==> config.mk <==
export PLATFORM = asap7
export DESIGN_NAME = tdc_hit_readout
export DESIGN_NICKNAME = d
export VERILOG_FILES = /design/src/rtl/tdc_hit_readout.sv
export SDC_FILE = /design/constraint.sdc
export NUM_CORES = 1
export LEC_CHECK = 0
export ABC_CLOCK_PERIOD_IN_PS = 800
export BUFFER_PORTS_ARGS = -buffer_cell BUFx2_ASAP7_75t_R
export CORE_MARGIN = 0.75
export CORE_UTILIZATION = 62
export CORNER = TC
export DETAILED_ROUTE_END_ITERATION = 10
export PLACE_DENSITY = 0.88
export SLEW_MARGIN = 20
export SYNTH_ARGS = -nofsm -noshare
export SYNTH_HDL_FRONTEND = slang
export SYNTH_SLANG_ARGS = --single-unit
==> constraint.sdc <==
# times in ps, capacitances in fF
create_clock -name clk -period 800 [get_ports clk]
set_input_delay 160 -clock clk [delete_from_list [all_inputs] [get_ports clk]]
set_output_delay 160 -clock clk [all_outputs]
set_load 10 [all_outputs]
==> src/rtl/tdc_hit_readout.sv <==
// tdc_hit_readout: timestamps the first rising/falling HIT edge inside each
// sequencer measurement window, counts rising edges, and queues one 32-bit
// record per window in a FIFO that the host pops.
module tdc_hit_readout #(
  parameter int FIFO_AW = 4
) (
  input  logic        clk,
  input  logic        reset,
  input  logic        measure_flag,
  input  logic [3:0]  SEL,
  input  logic        HIT,
  input  logic        rd_en,
  output logic [31:0] rd_data,
  output logic        rd_valid,
  output logic        fifo_empty,
  output logic        fifo_full,
  output logic        overflow,
  input  logic        clear_overflow,
  output logic        busy
);

  localparam int DEPTH = 1 << FIFO_AW;
  localparam logic [9:0] T_MAX = 10'h3FF;

  typedef enum logic [2:0] {IDLE, ARMED, HIGH, DONE_WAIT, WRITE} state_t;

  state_t state, state_next;

  logic hs_meta, hs, hs_prev;
  logic mf_r, start_block;
  logic win_start, hs_rise, hs_fall;
  logic [9:0] t_cnt;
  logic [3:0] sel_r;
  logic [9:0] rise_t, fall_t;
  logic [3:0] n_rise;
  logic hit_seen, fall_seen, started_high;
  logic do_write, set_rise, set_fall, inc_rise, start_hi;
  logic [31:0] record;

  logic [31:0] mem [DEPTH];
  logic [FIFO_AW-1:0] wr_ptr, rd_ptr;
  logic [FIFO_AW:0] count, count_next;
  logic wr_accept, pop, drop;

  assign hs_rise   = hs & ~hs_prev;
  assign hs_fall   = ~hs & hs_prev;
  // start_block suppresses a window whose flag was already high at reset release
  assign win_start = measure_flag & ~mf_r & ~start_block;
  assign busy      = (state == ARMED) || (state == HIGH) || (state == WRITE);

  // HIT synchronizer, edge-history flop and measure_flag edge detection
  always_ff @(posedge clk) begin
    if (!reset) begin
      hs_meta     <= 1'b0;
      hs          <= 1'b0;
      hs_prev     <= 1'b0;
      mf_r        <= 1'b0;
      start_block <= 1'b1;
    end else begin
      hs_meta <= HIT;
      hs      <= hs_meta;
      hs_prev <= hs;
      mf_r    <= measure_flag;
      if (!measure_flag) start_block <= 1'b0;
    end
  end

  // Window timebase: holds 0 on the start cycle as seen by the FSM, saturates at 1023
  always_ff @(posedge clk) begin
    if (!reset) begin
      t_cnt <= '0;
      sel_r <= '0;
    end else if (win_start) begin
      t_cnt <= 10'd1;
      sel_r <= SEL;
    end else if (t_cnt != T_MAX) begin
      t_cnt <= t_cnt + 10'd1;
    end
  end

  // FSM state register
  always_ff @(posedge clk) begin
    if (!reset) state <= IDLE;
    else        state <= state_next;
  end

  // FSM next state and per-cycle actions; a falling flag wins over any edge
  always_comb begin
    state_next = state;
    do_write   = 1'b0;
    set_rise   = 1'b0;
    set_fall   = 1'b0;
    inc_rise   = 1'b0;
    start_hi   = 1'b0;
    case (state)
      IDLE: begin
        if (win_start) begin
          if (hs) begin
            state_next = HIGH;
            start_hi   = 1'b1;
          end else begin
            state_next = ARMED;
          end
        end
      end
      ARMED: begin
        if (!measure_flag) begin
          state_next = WRITE;
        end else if (hs_rise) begin
          set_rise   = 1'b1;
          inc_rise   = 1'b1;
          state_next = HIGH;
        end
      end
      HIGH: begin
        if (!measure_flag) begin
          state_next = WRITE;
        end else if (hs_fall) begin
          set_fall   = 1'b1;
          state_next = DONE_WAIT;
        end
      end
      DONE_WAIT: begin
        if (!measure_flag) state_next = WRITE;
        else if (hs_rise)  inc_rise   = 1'b1;
      end
      WRITE: begin
        do_write = 1'b1;
        // a back-to-back window may start on this very cycle
        if (win_start) begin
          if (hs) begin
            state_next = HIGH;
            start_hi   = 1'b1;
          end else begin
            state_next = ARMED;
          end
        end else begin
          state_next = IDLE;
        end
      end
      default: state_next = IDLE;
    endcase
  end

  // Window result registers: cleared after each record, then updated by FSM actions
  always_ff @(posedge clk) begin
    if (!reset) begin
      rise_t       <= '0;
      fall_t       <= '0;
      n_rise       <= '0;
      hit_seen     <= 1'b0;
      fall_seen    <= 1'b0;
      started_high <= 1'b0;
    end else begin
      if (do_write) begin
        rise_t       <= '0;
        fall_t       <= '0;
        n_rise       <= '0;
        hit_seen     <= 1'b0;
        fall_seen    <= 1'b0;
        started_high <= 1'b0;
      end
      if (start_hi) begin
        started_high <= 1'b1;
        hit_seen     <= 1'b1;
        rise_t       <= '0;
      end
      if (set_rise) begin
        rise_t   <= t_cnt;
        hit_seen <= 1'b1;
      end
      if (inc_rise && (n_rise != 4'hF)) n_rise <= n_rise + 4'd1;
      if (set_fall) begin
        fall_t    <= t_cnt;
        fall_seen <= 1'b1;
      end
    end
  end

  assign record = {sel_r,
                   hit_seen  ? rise_t : T_MAX,
                   fall_seen ? fall_t : T_MAX,
                   n_rise, hit_seen, started_high, ~fall_seen, 1'b0};

  // a full FIFO still accepts a record when the host pops on the same cycle
  assign pop        = rd_en && (count != '0);
  assign wr_accept  = do_write && ((count != (FIFO_AW+1)'(DEPTH)) || rd_en);
  assign drop       = do_write && !wr_accept;
  assign count_next = count + (FIFO_AW+1)'(wr_accept) - (FIFO_AW+1)'(pop);

  // Record storage array
  always_ff @(posedge clk) begin
    if (wr_accept) mem[wr_ptr] <= record;
  end

  // FIFO pointers, registered status flags, read port and sticky overflow
  always_ff @(posedge clk) begin
    if (!reset) begin
      wr_ptr     <= '0;
      rd_ptr     <= '0;
      count      <= '0;
      fifo_empty <= 1'b1;
      fifo_full  <= 1'b0;
      rd_valid   <= 1'b0;
      rd_data    <= '0;
      overflow   <= 1'b0;
    end else begin
      if (wr_accept) wr_ptr <= wr_ptr + 1'b1;
      if (pop) begin
        rd_data <= mem[rd_ptr];
        rd_ptr  <= rd_ptr + 1'b1;
      end
      rd_valid   <= pop;
      count      <= count_next;
      fifo_empty <= (count_next == '0);
      fifo_full  <= (count_next == (FIFO_AW+1)'(DEPTH));
      if (drop)                overflow <= 1'b1;
      else if (clear_overflow) overflow <= 1'b0;
    end
  end

endmodule

# Yosys cells after proc, flatten, opt, wreduce, memory -nomap -nowiden
# Memories as Yosys holds them, arrays and structs flattened. A register that Yosys moved wholly into a read port is not among the register bits.
# Index checks and enable logic that the tools add are counted.
# Widths: inputs -> output; s select.
[word_totals]
out_inout_bits = 37
mem_count = 1
elab_cells = 112
regBits = 98
inputBits = 10
ram_bits = 496
[memory_table]
columns = ["name", "words", "word_bits", "rd", "rd_ports_with_merged_regs", "write_ports", "line_no", "rtl"]
rows = [
  ["mem", 16, 31, 1, 1, 1, "40", "logic [31:0] mem [DEPTH];"],
]
[classes]
n_addsub = 6
bitwise_logic = 10
n_reduce_logical = 22
n_mux = 38
n_eq_ne = 12
[ops]
columns = ["op", "count"]
rows = [
  ["$mux 10", 6],
  ["$mux 1", 21],
  ["$mux 3", 7],
  ["$pmux 3 s5", 1],
  ["$add 4x1->4 const B", 3],
  ["$add 10x1->10 const B", 1],
  ["$ne 10x10->1 const B", 1],
  ["$reduce_bool 2->1", 5],
  ["$mux 4", 2],
  ["$eq 3x2->1 const B", 2],
  ["$ne 3x3->1 const B", 2],
  ["$not 1->1", 6],
  ["$reduce_or 2->1", 3],
  ["$add 5x1->5", 1],
  ["$eq 5x5->1 const B", 1],
  ["$logic_not 5->1", 1],
  ["$ne 5x5->1 const B", 1],
  ["$reduce_bool 5->1", 1],
  ["$sub 5x1->5", 1],
  ["$and 1x1->1", 4],
  ["$logic_and 1x1->1", 4],
  ["$ne 2x2->1 const B", 2],
  ["$ne 4x4->1 const B", 1],
  ["$reduce_and 4->1", 1],
  ["other kinds (7)", 10],
]

# Longest topological paths before layout
# Gate-level depths: netlist of the first run.
[depth]
word_depth = 7
depth_mapped = 12
ltp_nobuf = 10

# Worst setup path after synthesis of the first run
# No wires, ideal clock.
[synth_timing]
kind = "input to register"
startpoint = "input port rd_en"
endpoint = "register fifo_full"
path_buffers = 2
path_stages = 11
setup_slack_ps = 322.2
t_arrival_ps = 457.5
setup_time_ps = 20.3
required_ps = 779.7
cell_sequence = "INVx1 -> AO21x1 -> BUFx2 -> BUFx2 -> OR2x2 -> FAx1 -> OR4x1 -> OA21x2 -> XNOR2x2 -> AND2x2 -> AND3x1"
[synth_between]
elab_chain_cells = 5
word_cells_on_any_way = 6
classes_between = "add/sub: 2; eq/ne: 1; reduce/logical: 3"
[synth_rtl]
columns = ["item", "line_no", "rtl"]
rows = [
  ["start, declared", "12", "input logic rd_en,"],
  ["$logic_or 1x1->1", "187", "assign wr_accept = do_write && ((count != (FIFO_AW+1)'(DEPTH)) || rd_en);"],
  ["$logic_and 1x1->1", "187", ""],
  ["$add 5x1->5", "189", "assign count_next = count + (FIFO_AW+1)'(wr_accept) - (FIFO_AW+1)'(pop);"],
  ["$sub 5x1->5 (*)", "189", ""],
  ["$eq 5x5->1 (*)", "216", "fifo_full <= (count_next == (FIFO_AW+1)'(DEPTH));"],
  ["end signal, assigned", "216", ""],
  ["end, declared", "16", "output logic fifo_full,"],
]
# Every way passes the cells marked *; elsewhere a longest branch is shown, timed or not.
# A chain may end at the register's enable or synchronous reset.

# Worst setup path after layout of the first run
[layout_timing]
startpoint = "register state[2]"
endpoint = "output port busy"
[layout_between]
elab_chain_cells = 3
word_cells_on_any_way = 5
classes_between = "eq/ne: 3; reduce/logical: 2"
[layout_rtl]
columns = ["item", "line_no", "rtl"]
rows = [
  ["start, declared", "27", "state_t state, state_next;"],
  ["start signal, assigned", "84", "else state <= state_next;"],
  ["$eq 3x1->1 or $eq 3x2->1 (tied branches)", "49", "assign busy = (state == ARMED) || (state == HIGH) || (state == WRITE);"],
  ["$logic_or 1x1->1", "49", ""],
  ["$logic_or 1x1->1 (*)", "49", ""],
  ["end, declared", "19", "output logic busy"],
]
# Marked as above.

==> results of run 1 <==
[per-stage QoR]
stage / hold slack [ps] / setup WS, ps / cell area [um2] / total power, mW / cells
6_report: 53.19 / 286.3 / 404.1 / 2.477 / 3175
3_5_place_dp: 53.77 / 262.1 / 390.1 / 1.851 / 3116
4_1_cts: 53.62 / 287.8 / 403.4 / 2.457 / 3172
2_1_floorplan: 48.86 / 322.2 / 397.8 / 1.777 / 3083
5_1_grt: 53.91 / 279.5 / 404.1 / 2.522 / 3175
3_3_place_gp: 53.23 / 271.6 / 390.1 / 1.842 / 3116
[sequential cells by signal (all words and copies together), names as in the netlist, 3 cells and up]
signal / flops
rd_ptr: 4
sel_r: 4
rise_t: 10
wr_ptr: 4
n_rise: 4
state: 3
count: 5
rd_data: 31
t_cnt: 10
fall_t: 10
mem: 496
[final cells by class]
type | count | area, um2 | area share
Tap cell | 233 | 6.794 | 0.01681
Clock inverter | 14 | 1.473 | 0.003644
Tie cell | 1 | 0.04374 | 0.0001082
Multi-Input combinational cell | 1886 | 189.3 | 0.4685
Inverter | 324 | 14.19 | 0.03510
Timing Repair Buffer | 82 | 7.450 | 0.01844
Clock buffer | 42 | 11.88 | 0.02940
Sequential cell | 593 | 173.0 | 0.4280
[where the power goes]
part,switching (mW),internal (mW)
registers,0.0670,0.986
logic,0.402,0.383
clock network,0.314,0.324
[logic make-up (layout without fill, tap and decap cells)]
group | count (synthesis) | count (layout)
flops | 593 | 593
xor+xnor | 11 | 11
buf+inv | 603 | 462
compound gates | 935 | 935
simple gates | 938 | 938
fa+ha+maj | 2 | 2
other cells | 1 | 1
[worst min path at each step]
| stage | endpoint | slack, ps | from | cells after the start |
|---|---|---|---|---|
| global route | mem[8][4] | 54 | mem[8][4] | 1 |
| detailed placement | mem[8][4] | 54 | mem[8][4] | 1 |
| finish | mem[8][4] | 53 | mem[8][4] | 1 |
| global placement | mem[6][28] | 53 | mem[6][28] | 1 |
| CTS | mem[8][4] | 54 | mem[8][4] | 1 |
| floorplan | hs | 49 | hs_meta | 1 |
[metal layers]
metal	GRT usage	part of all wire	vias up
M3	0.2930	0.50	2228
M1	-	-	9911
M2	0.3292	0.33	14721
M5	0.01683	0.018	0
M4	0.02314	0.14	159
M6	0	0	0
M7	0	0	-
[synth_stat cells, types with 3 or more instances]
cell / n / share of area
OR2x2: 137 / 0.030
NOR2x1: 26 / 0.0057
AND4x1: 10 / 0.0026
OA21x2: 449 / 0.12
INVx1: 324 / 0.036
AO21x1: 40 / 0.0088
NAND2x1: 593 / 0.13
OR4x1: 15 / 0.0038
OAI22x1: 11 / 0.0040
OR3x1: 11 / 0.0024
DFFHQNx1: 593 / 0.43
AND2x2: 97 / 0.021
BUFx6f: 8 / 0.0029
OA211x2: 289 / 0.085
BUFx2: 240 / 0.044
OR5x1: 11 / 0.0032
BUFx3: 31 / 0.0068
OAI21x1: 6 / 0.0018
AND5x1: 5 / 0.0015
OA33x2: 62 / 0.023
AOI211x1: 3 / 0.0013
AND3x1: 27 / 0.0059
AOI21x1: 71 / 0.021
XNOR2x2: 9 / 0.0036
==> impl_metrics.py, run 1 <==
metrics = {
    "detailed_routing": {
        "vias": 27019,
        "via_per_inst": 8.510,
        "drc_errors": 0,
        "antenna_left": 0,
        "m3_wirelength_um": 4269,
        "wl_m2_um": 2828,
        "drt-initial-drc-count": 645,
        "wl_per_cell_um": 2.665,
        "drtPass1Iterations": 6,
        "drt_wl_total_um": 8462,
        "dr_wl_m4_um": 1212,
    },
    "critical_path": {
        "worstPathCellList": "NOR2x1 > AO21x1 > BUFx2",
        "path_max_fanout": 15,
        "slowest_delay_ps": 106,
        "end_kind": "output pin",
        "worstPathRequired_ps": 640,
        "critPathSlowestCell": "DFFHQNx1",
        "cp.arrival_ps": 354,
        "reg2reg_depth": 5,
        "setup.worst_path.class": "flop to output pin",
        "crit_family": "flip-flops",
        "r2r_start": "rd_ptr[0]",
        "cp.depth": 3,
        "critPathLaunch": "state[2]",
        "crit_path_start_kind": "flop",
        "endpoint": "busy",
        "timing.rr.end": "rd_data[27]",
        "rrSetupSlack_ps": 297,
        "worst-path-buf-inv": 1,
    },
    "sta": {
        "period_needed_ps": 513.7,
        "fin_crit_sh": 0.6422,
        "slew-limit-headroom": 0.04538,
        "grt_setup_unrepaired": "no",
        "skew_ps": 15.73,
        "worstMarginPinSlew_ps": 305.5,
        "fmax_mhz": 1947,
        "setup_viol": 0,
        "finalHoldViolCount": 0,
        "slew_violations": 0,
        "setup-tns-final_ps": 0,
    },
    "worst_hold_path": {
        "min_path_type": "flop to flop",
    },
    "clock_network": {
        "clock_path_buffers": 3,
        "cts_sinks": 593,
        "cts_made_buffers": 31,
        "cts_setup_buffers": 0,
        "ctsHoldBuffers": 0,
        "htree_levels": 1,
        "cts_resized": 0,
        "worstSkewPairLatency_ps": 109,
        "cts_root_buffer": "BUFx8",
        "clkTransAtPathRegs_ps": 24,
        "cts_tree": "done",
    },
    "run_status": {
        "status": "finished clean",
    },
    "placement": {
        "place_congestion": 0.5778,
        "io_buffers": 45,
        "hpwl_um": 5025,
    },
    "logic_synthesis": {
        "synth-seq-cells": 593,
        "synth_comb_area_leader": "compound AO/OA/AOI/OAI gates",
        "synth_nets": 3094,
        "seq_area_frac_synth": 0.4347,
        "synth-simple-area-share": 0.2095,
        "synth_ff_type": "DFFHQNx1",
        "synth_cells": 3083,
        "synth_compound_area_frac": 0.2611,
        "netlist_area_um2": 397.8,
        "synth_xor_area_frac": 0.004435,
        "synth_cell_types": 36,
        "yosysWarnings": 1,
        "synth_adder_area_share": 0.0008429,
        "avgSynthCellArea_um2": 0.1290,
        "synthArstFlopShare": 0,
    },
    "global_route": {
        "grt_pass1_vias": 24220,
        "grt.total_usage": 0.1371,
        "grt_max_degree": 139,
        "grt_first_pass_wirelength_um": 12920,
        "gr-total-overflow": 0,
    },
    "floorplanning": {
        "dieWidth_um": 26.83,
        "io_pins": 47,
        "core_area_um2": 634.6,
        "die_h_um": 26.83,
        "start_util": 0.6269,
        "dieArea_um2": 719.9,
        "num_rows": 93,
    },
    "finish": {
        "mostFrequentLayoutCells": "NAND2x1, DFFHQNx1, OA21x2",
        "area_growth_syn_to_layout_pct": 1.587,
        "antenna_cells": 0,
        "nets": 2930,
        "final_common_cell": "NAND2x1",
        "layout-drive-gt1-share": 0.4055,
        "postLayoutCoreUtil": 0.6369,
        "fill_cells": 2978,
    },
    "power_and_ir_drop": {
        "peakVddDrop_mv": 3.517,
        "cellPowerDensity_nw_per_um2": 6128,
        "leakage_nw": 414.3,
    },
    "run": {
        "drv_cap": 0,
    },
}
(Power assumes the default switching activity.)
==> run 2: changes to the inputs <==
--- a/config.mk
+++ b/config.mk
@@ -5,13 +5,13 @@
 export SDC_FILE = /design/constraint.sdc
 export NUM_CORES = 1
 export LEC_CHECK = 0
-export ABC_CLOCK_PERIOD_IN_PS = 800
+export ABC_CLOCK_PERIOD_IN_PS = 440
 export BUFFER_PORTS_ARGS = -buffer_cell BUFx2_ASAP7_75t_R
 export CORE_MARGIN = 0.75
-export CORE_UTILIZATION = 62
+export CORE_UTILIZATION = 57
 export CORNER = TC
 export DETAILED_ROUTE_END_ITERATION = 10
-export PLACE_DENSITY = 0.88
+export PLACE_DENSITY = 0.85
 export SLEW_MARGIN = 20
 export SYNTH_ARGS = -nofsm -noshare
 export SYNTH_HDL_FRONTEND = slang
==> constraint.sdc (replaced) <==
# times in ps, capacitances in fF
create_clock -name clk -period 440 [get_ports clk]
set_input_delay 88 -clock clk [delete_from_list [all_inputs] [get_ports clk]]
set_output_delay 88 -clock clk [all_outputs]
set_load 10 [all_outputs]
==> impl_metrics.py, run 2 (synthesized netlist as in run 1, its figures left out) <==
metrics = {
    "sta": {
        "finalHoldViolCount": 0,
        "slew_violations": 0,
        "skew_ps": 15.00,
        "grt_setup_unrepaired": "no",
        "fmax_mhz": 2477,
        "period_needed_ps": 403.7,
        "slew-limit-headroom": 0.3974,
        "setup-tns-final_ps": 0,
        "fin_crit_sh": 0.9176,
        "setup_viol": 0,
        "worstMarginPinSlew_ps": 192.8,
    },
    "critical_path": {
        "setup.worst_path.class": "flop to flop",
        "slowest_delay_ps": 73,
        "critPathSlowestCell": "DFFHQNx1",
        "crit_family": "compound AO/OA/AOI/OAI gates",
        "cp.arrival_ps": 494,
        "crit_path_start_kind": "flop",
        "end_kind": "flop",
        "path_max_fanout": 5,
        "worstPathRequired_ps": 530,
        "worst-path-buf-inv": 1,
        "worstPathCellList": "AND4x2 > AO21x1 > OA211x2 > NOR2x1 > FAx1 > BUFx3 > XNOR2x2 > AOI211x1 > OA21x2 > AND3x1",
    },
    "clock_network": {
        "clkTransAtPathRegs_ps": 17,
        "cts_root_buffer": "BUFx8",
        "cts_resized": 0,
        "cts_setup_buffers": 0,
        "cts_made_buffers": 30,
        "htree_levels": 1,
        "cts_tree": "done",
        "clock_path_buffers": 3,
        "cts_sinks": 593,
        "worstSkewPairLatency_ps": 109,
    },
    "finish": {
        "antenna_cells": 0,
        "layout-drive-gt1-share": 0.4178,
        "largest_reg_flops": 496,
        "area_growth_syn_to_layout_pct": 3.042,
        "final_cells": 3247,
        "mostFrequentLayoutCells": "NAND2x1, DFFHQNx1, OA21x2",
        "largest_register": "mem",
        "nets": 2993,
        "biggestRegsByFlops": "mem x496, rd_data x31",
        "postLayoutCoreUtil": 0.5928,
        "fill_cells": 3267,
        "final_common_cell": "NAND2x1",
    },
    "detailed_routing": {
        "via_per_inst": 8.310,
        "drc_errors": 0,
        "drtPass1Iterations": 4,
        "wl_per_cell_um": 2.587,
        "drt_wl_total_um": 8399,
        "antenna_left": 0,
        "drt-initial-drc-count": 734,
        "vias": 26984,
    },
    "run": {
        "drv_cap": 0,
    },
    "run_status": {
        "status": "finished clean",
    },
    "power_and_ir_drop": {
        "leakage_nw": 427.1,
        "total_power_mw": 4.490,
        "cellPowerDensity_nw_per_um2": 10950,
        "peakVddDrop_mv": 5.601,
    },
    "floorplanning": {
        "dieWidth_um": 27.92,
        "core_area_um2": 691.6,
        "dieArea_um2": 779.4,
        "num_rows": 97,
        "start_util": 0.5753,
        "io_pins": 47,
        "die_h_um": 27.92,
    },
    "global_route": {
        "grt_first_pass_wirelength_um": 12820,
        "grt_pass1_vias": 24001,
        "grt.total_usage": 0.1279,
        "gr-total-overflow": 0,
        "grt_max_degree": 102,
    },
    "placement": {
        "place_congestion": 0.5750,
        "place_inst": 3192,
        "io_buffers": 45,
        "hpwl_um": 5209,
    },
    "worst_hold_path": {
        "min_path_type": "primary input to flop",
    },
}
## run 2: changes by cell type in the layout (fill, tap and decap cells not counted)
cell        previous run  this run
BUFx10                 4         9
BUFx2                 48        52
BUFx24                 4         1
BUFx3                 27        76
BUFx4f                 2         5
BUFx6f                 8        22
CKINVDCx10             1         0
INVx3                  8         4
INVx5                  3         0
INVx6                  2         0
## run 2: metrics by stage
step	hold WS (ps)	cell area (um2)	setup WS, ps
after floorplan	48.86	397.9	0.1693
after global placement	51.53	396.9	47.09
after global routing	8.951	409.9	26.06
final	14.82	409.9	36.27
after CTS	9.741	409.9	40.95
after detailed placement	50.43	397.2	38.56
## run 2: worst register-to-register path, stage delays in order (launching register included)
cell      delay, ps
DFFHQNx1         73
AND4x2           52
AO21x1           32
OA211x2          35
NOR2x1           16
FAx1             39
BUFx3            33
XNOR2x2          39
AOI211x1         22
OA21x2           27
AND3x1           24
## run 2: report_power, final
group          total, mW  internal (mW)  switching (mW)  leakage [nW]
Combinational       1.49          0.706           0.781           278
Clock               1.13          0.587           0.542          19.3
Sequential          1.87           1.79          0.0800           130
Total               4.49           3.09            1.40           427
## run 2: area by class of cell
cell class                      instances  area [um2]  area share
Clock buffer                           50       12.39     0.03023
Clock inverter                          4      0.2916   0.0007113
Inverter                              324       14.19     0.03461
Tap cell                              243       7.086     0.01729
Timing Repair Buffer                  146       13.62     0.03322
Tie cell                                1     0.04374   0.0001067
Multi-Input combinational cell       1886       189.3      0.4618
Sequential cell                       593       173.0      0.4220
## run 2: what timing repair did
item / 4_1_cts / 5_1_grt
hold buffers: 1 / 0
endpoints found under the hold margin: 1 / 0
endpoints found under the setup margin: 0 / 0
## run 2: worst paths after layout
| path | startpoint | to | slack [ps] | cells past startpoint |
|---|---|---|---|---|
| hold reg to reg | hs_meta | hs | 50 | 1 |
| setup reg to reg | count[3] | fifo_full | 36 | 10 |
| setup / recovery | count[3] | fifo_full | 36 | 10 |
| hold / removal | SEL[1] | sel_r[1] | 15 | 2 |
## run 2: per-layer routing
metal | track usage | vias up | wire (um)
M6 | 0 | 0 | 3
M7 | 0 | - | 0
M2 | 0.3064 | 14792 | 2898
M5 | 0.02094 | 4 | 210
M1 | - | 10037 | -
M4 | 0.02031 | 159 | 1078
M3 | 0.2717 | 1992 | 4208
==> run 3: changes to the inputs <==
--- a/config.mk
+++ b/config.mk
@@ -11,6 +11,7 @@
 export CORE_UTILIZATION = 57
 export CORNER = TC
 export DETAILED_ROUTE_END_ITERATION = 10
+export MAX_ROUTING_LAYER = M5
 export PLACE_DENSITY = 0.85
 export SLEW_MARGIN = 20
 export SYNTH_ARGS = -nofsm -noshare
==> impl_metrics.py, run 3 (synthesized netlist as in run 1, its figures left out) <==
metrics = {
    "critical_path": {
        "reg2reg_depth": 10,
        "r2r_start": "count[3]",
        "cp.arrival_ps": 316,
        "end_kind": "output pin",
        "crit_path_start_kind": "flop",
        "setup.worst_path.class": "flop to output pin",
        "timing.rr.end": "fifo_full",
        "path_max_fanout": 7,
        "critPathSlowestCell": "DFFHQNx1",
        "rrSetupSlack_ps": 37,
        "worstPathRequired_ps": 352,
        "worstPathCellList": "NAND2x2 > NOR2x1 > BUFx3 > AO21x1 > BUFx2",
        "slowest_delay_ps": 62,
    },
    "clock_network": {
        "cts_sinks": 593,
        "htree_levels": 1,
        "cts_root_buffer": "BUFx8",
        "ctsHoldBuffers": 1,
        "cts_tree": "done",
        "cts_setup_buffers": 0,
        "worstSkewPairLatency_ps": 106,
        "clock_path_buffers": 3,
        "cts_resized": 0,
        "clkTransAtPathRegs_ps": 17,
        "cts_made_buffers": 30,
    },
    "finish": {
        "biggestRegsByFlops": "mem x496, rd_data x31",
        "largest_reg_flops": 496,
        "final_common_cell": "NAND2x1",
        "largest_register": "mem",
        "mostFrequentLayoutCells": "NAND2x1, DFFHQNx1, OA21x2",
        "layout-drive-gt1-share": 0.4154,
        "antenna_cells": 0,
        "nets": 2980,
        "area_growth_syn_to_layout_pct": 2.848,
        "final_cells": 3235,
    },
    "floorplanning": {
        "dieArea_um2": 779.4,
        "io_pins": 47,
        "core_area_um2": 691.6,
        "start_util": 0.5753,
        "dieWidth_um": 27.92,
        "die_h_um": 27.92,
        "num_rows": 97,
    },
    "detailed_routing": {
        "drt_wl_total_um": 8386,
        "drtPass1Iterations": 6,
        "drt-initial-drc-count": 743,
        "via_per_inst": 8.244,
        "drc_errors": 0,
        "vias": 26668,
        "antenna_left": 0,
        "wl_per_cell_um": 2.592,
    },
    "sta": {
        "finalHoldViolCount": 0,
        "period_needed_ps": 404.1,
        "slew_violations": 0,
        "grt_setup_unrepaired": "no",
        "setup-tns-final_ps": 0,
        "worstMarginPinSlew_ps": 202.9,
        "fmax_mhz": 2475,
        "fin_crit_sh": 0.9184,
        "setup_viol": 0,
        "skew_ps": 13.24,
        "slew-limit-headroom": 0.3658,
    },
    "run_status": {
        "status": "finished clean",
    },
    "run": {
        "drv_cap": 0,
    },
    "placement": {
        "hpwl_um": 5124,
        "io_buffers": 45,
        "place_inst": 3179,
        "place_congestion": 0.6282,
    },
    "worst_hold_path": {
        "hold_start": "SEL[3]",
        "min_path_type": "primary input to flop",
        "hold_path_end": "sel_r[3]",
        "hold_depth": 2,
    },
    "global_route": {
        "grt_pass1_vias": 24328,
        "grt.total_usage": 0.1662,
        "grt_first_pass_wirelength_um": 12870,
        "gr-total-overflow": 0,
        "grt_max_degree": 105,
    },
    "power_and_ir_drop": {
        "peakVddDrop_mv": 5.911,
        "cellPowerDensity_nw_per_um2": 10960,
        "leakage_nw": 425.2,
    },
}
-- run 3: cell types whose count changed in the layout (fill, tap and decap cells not counted), sizes merged --
cell	previous run	this run
INV	328	330
CKINVDC	0	1
BUF	196	181
-- run 3: worst max-delay path by stage --
| stage | start | to | slack (ps) | cells past startpoint |
|---|---|---|---|---|
| after global placement | rd_en | fifo_full | 47 | 11 |
| after floorplan | count[1] | fifo_full | 0.2 | 12 |
| final | state[0] | busy | 36 | 5 |
| after CTS | state[0] | busy | 32 | 5 |
| after global routing | count[3] | fifo_full | 21 | 10 |
| after detailed placement | count[3] | fifo_full | 40 | 10 |
-- run 3: through the flow --
step / util / instance area, um2 / total power, mW / setup slack (ps) / hold slack [ps]
2_1_floorplan: - / 397.9 / 3.231 / 0.1693 / 48.86
3_3_place_gp: 0.5727 / 396.1 / 3.373 / 46.88 / 49.36
3_5_place_dp: 0.5727 / 396.1 / 3.390 / 40.12 / 50.77
4_1_cts: 0.5916 / 409.2 / 4.471 / 32.32 / 9.624
5_1_grt: 0.5916 / 409.2 / 4.572 / 21.17 / 8.021
6_report: 0.5916 / 409.2 / 4.485 / 35.89 / 14.33
-- run 3: routing by layer --
metal  part of all wire  track usage  wire length [um]  up-vias
M4                 0.12      0.02200              1043      151
M6                    0            -                 0        0
M3                 0.50       0.2725              4175     1788
M5                0.026      0.02130               217        0
M7                    0            -                 0        -
M2                 0.35       0.3025              2950    14718
M1                    -            -                 -    10011
-- run 3: critical path: cells and delay by family (launching register included) --
family                 cells  cell delay, ps
and+or+nand+nor            2              58
AOI/OAI and AO/OA          1              24
DFF                        1              62
buffers and inverters      2              66
-- run 3: layout make-up --
cell class | count | area [um2]
clock buffers | 48 | 12.12
tie cells | 1 | 0.04374
well taps | 243 | 7.086
clock inverters | 7 | 0.8748
flip-flops and latches | 593 | 173.0
repair buffers | 133 | 12.54
fillers | 3236 | 282.4
multi-input cells | 1886 | 189.3
inverters | 324 | 14.19
-- run 3: where the power goes --
| part | switching [mW] | leakage [nW] | internal [mW] | total (mW) |
|---|---|---|---|---|
| combinational | 0.773 | 276 | 0.696 | 1.47 |
| sequential | 0.0831 | 130 | 1.79 | 1.88 |
| clock | 0.557 | 19.5 | 0.581 | 1.14 |
